[config.mk]
export PLATFORM = asap7
export DESIGN_NAME = relu_bp_sched
export DESIGN_NICKNAME = d
export VERILOG_FILES = /design/src/rtl/relu_bp_sched.sv
export SDC_FILE = /design/constraint.sdc
export NUM_CORES = 1
export LEC_CHECK = 0
export ABC_AREA = 0
export BUFFER_PORTS_ARGS = -buffer_cell BUFx3_ASAP7_75t_R
export CAP_MARGIN = 0
export CORE_UTILIZATION = 30
export CORNER = BC
export CTS_CLUSTER_DIAMETER = 50
export DETAILED_ROUTE_END_ITERATION = 7
export PLACE_DENSITY = 0.57
export SYNTH_ARGS = -nofsm -noshare
export SYNTH_HDL_FRONTEND = slang
export SYNTH_SLANG_ARGS = --single-unit
[constraint.sdc]
# times in ps, capacitances in fF
create_clock -name clk -period 170 [get_ports clk]
set_input_delay 17 -clock clk [delete_from_list [all_inputs] [get_ports clk]]
set_output_delay 17 -clock clk [all_outputs]
set_load 0.5 [all_outputs]
[src/rtl/relu_bp_sched.sv]
// relu_bp_sched: ReLU backprop sequencer, streams z/delta pairs and writes gated deltas.
// Ports:
//   clk, rst_n          rising-edge clock, asynchronous active-low reset
//   start               run request, sampled only while idle
//   busy, done          run in progress / one-cycle end-of-run pulse
//   rd_en, rd_addr      shared read strobe and address for the z and delta memories
//   z_rd_data, d_rd_data  memory words, valid the cycle after rd_en
//   wr_en, wr_addr, wr_data  gated-delta write port, two cycles behind the read
//   zero_cnt            number of elements gated to zero in the last run
module relu_bp_sched #(
    parameter int NBITS  = 16,
    parameter int DEPTH  = 8,
    parameter int ADDR_W = 3
) (
    input  logic              clk,
    input  logic              rst_n,
    input  logic              start,
    output logic              busy,
    output logic              done,
    output logic              rd_en,
    output logic [ADDR_W-1:0] rd_addr,
    input  logic [NBITS-1:0]  z_rd_data,
    input  logic [NBITS-1:0]  d_rd_data,
    output logic              wr_en,
    output logic [ADDR_W-1:0] wr_addr,
    output logic [NBITS-1:0]  wr_data,
    output logic [ADDR_W:0]   zero_cnt
);
    typedef enum logic [1:0] {IDLE, ISSUE, DRAIN, DONE} state_t;
    localparam logic [ADDR_W-1:0] LAST = ADDR_W'(DEPTH - 1);
    state_t            state;
    logic              drain_cnt;
    logic              v1;
    logic [ADDR_W-1:0] a1;
    logic              neg;
    assign neg = z_rd_data[NBITS-1];
    always_ff @(posedge clk or negedge rst_n)
        if (!rst_n) begin
            state     <= IDLE;
            drain_cnt <= 1'b0;
            busy      <= 1'b0;
            done      <= 1'b0;
            rd_en     <= 1'b0;
            rd_addr   <= '0;
            v1        <= 1'b0;
            a1        <= '0;
            wr_en     <= 1'b0;
            wr_addr   <= '0;
            wr_data   <= '0;
            zero_cnt  <= '0;
        end else begin
            // v1/a1 track the read whose data arrives this cycle
            v1    <= rd_en;
            a1    <= rd_addr;
            wr_en <= v1;
            if (v1) begin
                wr_addr <= a1;
                wr_data <= neg ? '0 : d_rd_data;
            end
            zero_cnt <= (state == IDLE && start) ? '0 : zero_cnt + (ADDR_W+1)'(v1 & neg);
            case (state)
                IDLE: if (start) begin
                    state   <= ISSUE;
                    busy    <= 1'b1;
                    rd_en   <= 1'b1;
                    rd_addr <= '0;
                end
                ISSUE: if (rd_addr == LAST) begin
                    state     <= DRAIN;
                    rd_en     <= 1'b0;
                    drain_cnt <= 1'b0;
                end else
                    rd_addr <= rd_addr + 1'b1;
                // two cycles for the last read's data and result register
                DRAIN: begin
                    drain_cnt <= ~drain_cnt;
                    if (drain_cnt) begin
                        state <= DONE;
                        done  <= 1'b1;
                    end
                end
                DONE: begin
                    state <= IDLE;
                    done  <= 1'b0;
                    busy  <= 1'b0;
                end
            endcase
        end
endmodule

==> flow_summary.json, run 1 <==
{
  "outcome": "completed",
  "dr.pass1.iters": 2,
  "cp-endpoint": "rd_addr[2]",
  "route.detailed.drc": 0,
  "rrSetupSlack_ps": 27,
  "ys_seq_area_share_pct": 59.60,
  "timing.rr.start": "v1$_DFF_PN0_",
  "ant_nets": 0,
  "drive_gt1_share_pct": 36.57,
  "synth.distinct_cells": 22,
  "finalCritPeriodShare_pct": 86.00,
  "cp_slowest_cell": "DFFASRHQNx1",
  "place_hpwl_um": 320.5,
  "grt_usage_pct": 5.170,
  "cpMostUsedCell": "BUFx3",
  "cts_setup_buffers": 0,
  "ys.flop_type": "DFFASRHQNx1",
  "rows": 32,
  "report.final.slew_viol_count": 0,
  "cp.depth": 3,
  "core_um2": 76.05,
  "final.setup.tns_ps": 0,
  "p_leak_nw": 15.49,
  "r2r_cells": 3,
  "rsz0062_at_grt": "no",
  "clkPwrFrac_pct": 14.4,
  "hold_class": "primary input to async pin",
  "synth_cells": 154,
  "critPathTopFamily": "flip-flops",
  "fin_worst_skew_ps": 3.259,
  "antenna_cells": 0,
  "grt_pass1_vias": 1738,
  "place_congestion": 0.4914,
  "cts-root-buf": "BUFx2",
  "r2r_end": "wr_data[2]$_DFFE_PN0P_",
  "required_ps": 153,
  "async_flop_share_pct": 100.0,
  "period_needed_ps": 146.2,
  "cts_sinks": 37,
  "crit_chain": "BUFx3, INVx1, BUFx3",
  "internal_power_mw": 0.8602,
  "cts.htree.levels": 2,
  "p_total_mw": 1.308,
  "ios": 65,
  "setup_viol": 0,
  "fp.dieArea_um2": 117.9,
  "fin_nets": 302,
  "clock.fmax_mhz": 6840,
  "ys_top_cells_by_area": "DFFASRHQNx1 (60%), AO21x1 (8.2%), AND3x1 (6.7%), INVx1 (5.9%), OA21x2 (2.2%)",
  "power.switching_mw": 0.4474,
  "power_density_nw_per_um2": 39130,
  "path_class": "flop to output port",
  "wire_per_inst_um": 1.416,
  "cts_buffers": 5,
  "cts_tree": "done",
  "multi_input_area_um2": 7.217,
  "hold_buffers": 21,
  "seqCellArea_um2": 14.03,
  "vias_per_cell": 5.295,
  "startpoint_type": "flop",
  "switching_share_pct": 34.22,
  "worst_slew_pin_slew_ps": 97.27,
  "seqPwrFrac_pct": 40.9,
  "clk_latency_ps": 39,
  "fillers": 429,
  "crit_arrival_ps": 129,
  "critPathLaunch": "rd_addr[2]$_DFFE_PN0P_",
  "grt_pass1_wl_um": 793,
  "clk_pin_slew_ps": 26,
  "syn2layout_area_growth_pct": 42.01,
  "cp-end-kind": "output port",
  "cpPeakStageDelay_ps": 46,
  "yosys.area.top_type": "DFFASRHQNx1",
  "critPathMaxFanout": 4,
  "yosys.area.top_type_share_pct": 59.60,
  "synth.cell_area_um2": 23.53,
  "relSlewSlack_pct": 69.60,
  "hold_viol_final": 0,
  "comb_power_share_pct": 44.7,
  "port-buffer-count": 49,
  "crit_buf_inv": 3,
  "yosys_register_bits": 37,
  "fp.dieH_um": 10.86,
  "num_vias": 1758,
  "die_w_um": 10.86,
  "maxCapViolations": 0,
  "wl_um": 470,
  "vdd_drop_max_mv": 7.049,
  "cts_buffer_depth": 2,
  "initial_core_util_pct": 30.94,
  "cts_resized": 0,
  "drtIter0Drc": 48,
  "yosys_warnings": 1,
  "syn_avg_cell_area_um2": 0.1528,
  "grt_overflow": 0,
  "grt_max_degree": 31
}
[worst min-delay path: stages]
cell,delay [ps]
BUFx2,10
BUFx2,11
BUFx2,12
BUFx3,16
[metrics by stage]
step                hold WS (ps)  setup WS [ps]  utilization [%]  cell area (um^2)  std cells
CTS                       0.1100          21.65            43.85             33.34        331
detailed placement         30.93          29.73            40.91             31.11        302
floorplan                0.09650          34.63                -             25.11        190
global route               2.736          16.11            43.94             33.42        332
global placement           30.74          29.86            40.91             31.11        302
finish                     4.479          23.80            43.94             33.42        332
[registers in the layout, summed over array words and instances (netlist names)]
signal	cells
wr_data	16
zero_cnt	4
v1	1
busy	1
done	1
wr_en	1
a1	3
state	2
drain_cnt	1
rd_addr	3
wr_addr	3
rd_en	1
[metal layers]
metal	GRT usage, %	up-vias	wire, um
M1	-	674	-
M2	11.93	958	203
M3	9.285	99	205
M4	2.006	27	40
M5	2.326	0	21
M6	0	0	0
M7	0	-	0
[layout by cell type, fill, tap and decap left out, types with 2 or more instances in the layout]
cell type / n
XNOR2x1: 2
BUFx2: 27
AOI22x1: 2
INVx1: 32
AND2x2: 3
AO32x1: 2
DFFASRHQNx1: 37
OR3x1: 4
OA21x2: 5
INVx2: 3
AOI21x1: 3
TIEHIx1: 37
NOR2x1: 2
OAI21x1: 4
BUFx3: 55
AND3x1: 18
NAND2x1: 4
AO21x1: 22
[cells in the mapped netlist (3+ instances only)]
cell and count:
BUFx2 4, AO21x1 22, AND3x1 18, NAND2x1 4
INVx2 3, OA21x2 5, DFFASRHQNx1 37, INVx1 32
AOI21x1 3, OAI21x1 4, AND2x2 3, OR3x1 4
[how the worst min path moves through the flow]
stage                  start                endpoint  slack, ps  cells past startpoint
6_report               rst_n   zero_cnt[0]$_DFF_PN0_          4                      4
5_1_grt                rst_n   zero_cnt[3]$_DFF_PN0_          3                      4
4_1_cts        z_rd_data[15]   zero_cnt[0]$_DFF_PN0_        0.1                      3
3_5_place_dp           rst_n         wr_en$_DFF_PN0_         31                      1
3_3_place_gp           rst_n  wr_addr[2]$_DFFE_PN0P_         31                      1
2_1_floorplan          rst_n         a1[0]$_DFF_PN0_        0.1                      0
[cell type report]
cell class | count | area share [%]
sequential | 37 | 41.97
multi-input combinational | 74 | 21.60
timing repair buffer | 77 | 19.20
tap | 64 | 5.585
tie | 37 | 4.843
inverter | 35 | 4.712
clock buffer | 6 | 1.614
clock inverter | 2 | 0.4799
[power groups by stage]
stage | sequential (mW) | clock [mW] | combinational (mW)
floorplan | 0.535 | 0 | 0.385
detailed placement | 0.545 | 0 | 0.579
CTS | 0.536 | 0.194 | 0.592
global route | 0.542 | 0.203 | 0.620
global placement | 0.544 | 0 | 0.578
finish | 0.535 | 0.188 | 0.585
[logic make-up after synthesis]
kind of cell	synth area share [%]
XOR/XNOR	1.487
other	0.1859
buffers and inverters	9.542
AND/OR/NAND/NOR	12.64
AO/OA/AOI/OAI	16.54
flip-flops	59.60
Note: power is estimated with default switching activity, not from simulation.
==> inputs of run 2 (changes only) <==
--- a/config.mk
+++ b/config.mk
@@ -15,2 +15,4 @@
 export PLACE_DENSITY = 0.57
+export SKIP_LAST_GASP = 1
+export SLEW_MARGIN = 0
 export SYNTH_ARGS = -nofsm -noshare
==> constraint.sdc (replaced) <==
# times in ps, capacitances in fF
create_clock -name clk -period 170 [get_ports clk]
set_input_delay 25.5 -clock clk [delete_from_list [all_inputs] [get_ports clk]]
set_output_delay 25.5 -clock clk [all_outputs]
set_load 0.5 [all_outputs]
==> run 2 against run 1 <==
  * Global-route usage shrank 0.30 points
  * Final area is 4.4% lower
  * Routed wire length shrank 4.0%
  * Power decreased by 0.59%
  * Critical path depth stayed put
  * Register-to-register slack is essentially flat
  * Largest cell class unchanged
  * Hold slack got worse by 0.76 ps
  * Critical path type unchanged
  * Via count decreased by 5.1%
  * Critical endpoint unchanged
==> flow_summary.json, run 2 (synthesized netlist as in run 1, its figures left out) <==
{
  "critPathTopFamily": "flip-flops",
  "cts_resized": 0,
  "worst_slew_pin_slew_ps": 82.09,
  "hold_viol_final": 0,
  "layout.cells.most_common": "BUFx3",
  "grt_overflow": 0,
  "rows": 32,
  "startpoint_type": "flop",
  "drt-m2-wl_um": 200,
  "r2r_cells": 3,
  "mostFrequentLayoutCells": "BUFx3 (56), DFFASRHQNx1 (37), TIEHIx1 (37)",
  "drtIter0Drc": 52,
  "grt_pass1_vias": 1524,
  "p_leak_nw": 14.62,
  "grt_pass1_wl_um": 732,
  "outcome": "completed",
  "num_vias": 1669,
  "worstHoldStart": "start",
  "maxCapViolations": 0,
  "timing.rr.start": "v1$_DFF_PN0_",
  "cts_buffer_depth": 2,
  "crit_arrival_ps": 129,
  "hold_depth": 3,
  "worst_hold_path.endpoint": "rd_addr[0]$_DFFE_PN0P_",
  "finalInstanceArea_um2": 31.96,
  "final.setup.tns_ps": 0,
  "fillers": 414,
  "cts_tree": "done",
  "critPathMaxFanout": 4,
  "dr.pass1.iters": 2,
  "fp.dieArea_um2": 117.9,
  "drive_gt1_share_pct": 31.45,
  "setup_viol": 0,
  "cts_sinks": 37,
  "report.final.slew_viol_count": 0,
  "place_congestion": 0.4901,
  "wire_per_inst_um": 1.446,
  "antenna_cells": 0,
  "cts_buffers": 5,
  "wl_um": 451,
  "initial_core_util_pct": 30.94,
  "period_needed_ps": 154.6,
  "wl_m3_um": 194,
  "largest_reg_flops": 16,
  "core_um2": 76.05,
  "cts-root-buf": "BUFx2",
  "power_density_nw_per_um2": 40670,
  "finalCritPeriodShare_pct": 90.93,
  "vdd_drop_max_mv": 7.332,
  "grt_usage_pct": 4.868,
  "route.detailed.drc": 0,
  "crit_buf_inv": 3,
  "cts.htree.levels": 2,
  "cp-end-kind": "output port",
  "required_ps": 145,
  "rrSetupSlack_ps": 28,
  "finalNonFillerCells": 312,
  "fp.dieH_um": 10.86,
  "crit_chain": "BUFx3, INVx1, BUFx3",
  "path_class": "flop to output port",
  "place_hpwl_um": 321.4,
  "ant_nets": 0,
  "ios": 65,
  "die_w_um": 10.86,
  "cp.depth": 3,
  "rsz0062_at_grt": "no",
  "r2r_end": "zero_cnt[0]$_DFF_PN0_",
  "clock.fmax_mhz": 6469,
  "dp_cells": 303,
  "clk_pin_slew_ps": 25,
  "cpPeakStageDelay_ps": 46,
  "critPathLaunch": "rd_addr[2]$_DFFE_PN0P_",
  "syn2layout_area_growth_pct": 35.81,
  "clk_latency_ps": 38,
  "wl_m4_um": 35,
  "relSlewSlack_pct": 74.35,
  "reg.largest.list": "wr_data: 16 flops, zero_cnt: 4 flops",
  "cp_slowest_cell": "DFFASRHQNx1",
  "hold_class": "primary input to flop",
  "placed_area_um2": 31.20,
  "regMostFlops": "wr_data",
  "cpMostUsedCell": "BUFx3",
  "vias_per_cell": 5.349,
  "fin_worst_skew_ps": 3.308,
  "grt_max_degree": 38,
  "fin_nets": 282,
  "port-buffer-count": 49
}
==> run 2: through the flow <==
step	worst slack, ps	total power, mW	utilization [%]	hold WS, ps
2_1_floorplan	34.63	0.9205	-	8.597
3_3_place_gp	29.76	1.129	41.03	38.83
3_5_place_dp	28.64	1.130	41.03	38.47
4_1_cts	13.54	1.314	42.02	2.492
5_1_grt	7.085	1.358	42.02	1.300
6_report	15.42	1.300	42.02	3.717
==> run 2: repair_timing <==
item,CTS,global route
setup buffers,0,0
hold buffers,1,0
hold endpoints to repair,37,0
==> run 2: tightest hold or removal path, delay by kind of cell <==
kind	cells	cell delay [ps]
compound gates	2	19
buf+inv	1	11
==> run 2: worst max path at each step <==
stage | end | slack [ps]
3_3_place_gp | zero_cnt[0]$_DFF_PN0_ | 30
2_1_floorplan | zero_cnt[3]$_DFF_PN0_ | 35
6_report | rd_addr[2] | 15
3_5_place_dp | zero_cnt[0]$_DFF_PN0_ | 29
4_1_cts | rd_addr[2] | 14
5_1_grt | rd_addr[2] | 7
==> run 2: final cells by class <==
class	count	area, um^2	area share, %
Multi-Input combinational cell	74	7.217	22.58
Tie cell	37	1.618	5.064
Clock buffer	7	0.6124	1.916
Tap cell	64	1.866	5.839
Inverter	35	1.575	4.927
Sequential cell	37	14.03	43.89
Clock inverter	1	0.07290	0.2281
Timing Repair Buffer	57	4.972	15.56
==> run 2: power breakdown <==
group	internal, mW	switching [mW]
sequential	0.465	0.0651
clock	0.0767	0.109
combinational	0.319	0.265
==> run 2: metal layers <==
| layer | vias to the layer above | GRT usage (%) | part of all wire (%) |
|---|---|---|---|
| M7 | - | 0 | 0 |
| M6 | 0 | 0 | 0 |
| M5 | 0 | 1.979 | 4.7 |
| M4 | 28 | 2.173 | 7.8 |
| M3 | 84 | 8.205 | 43 |
| M2 | 923 | 11.81 | 44 |
| M1 | 634 | - | - |
==> inputs of run 3 (changes only) <==
Settings changed: CORE_UTILIZATION 30 to 50, PLACE_DENSITY 0.57 to 0.83.
==> run 3 against run 2 <==
  * Power rose by 2.5%
  * Worst setup slack improved by 1.9 ps
  * Hold slack got worse by 0.40 ps
  * Routed wire length is 8.6% lower
  * Final cell count decreased by 5.1%
  * Combinational power decreased by 4.3%
  * Via count fell by 1.3%
  * First-iteration DRC count decreased by 75%
  * Clock power rose by 26%
  * Core utilization up 27 points
  * Clock skew down 0.073 ps
  * Critical path type unchanged
  * Largest cell class unchanged
==> flow_summary.json, run 3 (synthesized netlist as in run 1, its figures left out) <==
{
  "fp.dieH_um": 8.860,
  "drt-m2-wl_um": 147,
  "drive_gt1_share_pct": 30.89,
  "path_class": "flop to output port",
  "rows": 25,
  "fillers": 239,
  "fin_nets": 280,
  "finalCritPeriodShare_pct": 89.82,
  "die_w_um": 8.860,
  "vias_per_cell": 5.564,
  "cts_setup_buffers": 0,
  "hold_class": "primary input to async pin",
  "p_leak_nw": 14.73,
  "relSlewSlack_pct": 74.52,
  "cts.htree.levels": 2,
  "rsz0062_at_grt": "no",
  "place_ws_ps": 25.74,
  "vdd_drop_max_mv": 7.717,
  "port-buffer-count": 49,
  "wl_um": 412,
  "startpoint_type": "flop",
  "crit_arrival_ps": 127,
  "route.detailed.drc": 0,
  "syn2layout_area_growth_pct": 34.26,
  "finalInstanceArea_um2": 31.59,
  "regMostFlops": "wr_data",
  "largest_reg_flops": 16,
  "required_ps": 145,
  "wl_m3_um": 193,
  "wl_m4_um": 51,
  "cp-end-kind": "output port",
  "cts_tree": "done",
  "report.final.slew_viol_count": 0,
  "critPathMaxFanout": 5,
  "hold_viol_final": 0,
  "final.setup.tns_ps": 0,
  "cts_buffer_depth": 2,
  "crit_chain": "INVx1, BUFx3",
  "grt_pass1_vias": 1497,
  "setup_viol": 0,
  "cp_slowest_cell": "DFFASRHQNx1",
  "mostFrequentLayoutCells": "BUFx3 (54), DFFASRHQNx1 (37), TIEHIx1 (37)",
  "ios": 65,
  "cts-root-buf": "BUFx2",
  "core_um2": 45.93,
  "seqCellArea_um2": 14.03,
  "routed.top_layer": "M5",
  "period_needed_ps": 152.7,
  "clk_pin_slew_ps": 26,
  "num_vias": 1647,
  "fin_ws_ps": 17.31,
  "cpPeakStageDelay_ps": 57,
  "fp.dieArea_um2": 78.50,
  "place_hpwl_um": 309.6,
  "clock.fmax_mhz": 6549,
  "clk_latency_ps": 38,
  "cts_sinks": 37,
  "grt_pass1_wl_um": 688,
  "placed_area_um2": 30.62,
  "drtIter0Drc": 13,
  "timing.rr.start": "v1$_DFF_PN0_",
  "maxCapViolations": 0,
  "power_density_nw_per_um2": 42190,
  "layout.cells.most_common": "BUFx3",
  "antenna_cells": 0,
  "multi_input_area_um2": 7.217,
  "hold_slack_ps": 3.320,
  "wire_per_inst_um": 1.392,
  "dr.pass1.iters": 3,
  "ant_nets": 0,
  "cts_buffers": 5,
  "grt_usage_pct": 6.962,
  "critPathLaunch": "rd_addr[2]$_DFFE_PN0P_",
  "grt_overflow": 0,
  "place_congestion": 0.4995,
  "fin_worst_skew_ps": 3.235,
  "reg.largest.list": "wr_data: 16 flops, zero_cnt: 4 flops",
  "worst_slew_pin_slew_ps": 81.54,
  "initial_core_util_pct": 51.24,
  "outcome": "completed",
  "grt_max_degree": 38
}
-- run 3: timing repair --
action / 4_1_cts / 5_1_grt
hold buffers: 1 / 0
endpoints found under the hold margin: 37 / 0
resized for setup: 0 / 0
-- run 3: stage by stage --
stage	std cells	utilization (%)	total power, mW
2_1_floorplan	190	-	0.9205
3_3_place_gp	287	66.67	1.105
3_5_place_dp	287	66.67	1.113
4_1_cts	296	68.79	1.340
5_1_grt	296	68.79	1.385
6_report	296	68.79	1.333
-- run 3: layer usage --
layer,GRT usage [%],up-vias
M1,-,631
M2,15.82,883
M3,12.41,103
M4,3.224,30
M5,2.990,0
M6,0,0
M7,0,-
-- run 3: final cells by class --
cell class | instances | share of cell area [%]
Tie cell | 37 | 5.122
Inverter | 35 | 4.984
Clock buffer | 8 | 2.861
Sequential cell | 37 | 44.39
Timing Repair Buffer | 55 | 15.18
Multi-Input combinational cell | 74 | 22.84
Tap cell | 50 | 4.615
-- run 3: critical path: cells and delay by family, from the launching register on --
family | cells | cell delay, ps
buffers and inverters | 2 | 33
flip-flops | 1 | 57
-- run 3: power breakdown --
part           total, mW  leakage (nW)  switching, mW  internal, mW
combinational      0.559          9.83          0.252         0.307
sequential         0.540          4.18         0.0747         0.465
clock              0.234         0.718          0.107         0.126
total               1.33          14.7          0.434         0.899
-- run 3: final timing paths --
check / to / slack (ps) / depth (start not counted)
setup / recovery: rd_addr[2] / 17 / 2
hold / removal: wr_data[10]$_DFFE_PN0P_ / 3 / 2
setup reg to reg: zero_cnt[0]$_DFF_PN0_ / 24 / 3
hold reg to reg: rd_en$_DFFE_PN0P_ / 39 / 1
max in group asynchronous: rd_addr[1]$_DFFE_PN0P_ / 144 / 2
min in group clk: wr_data[8]$_DFFE_PN0P_ / 4 / 3
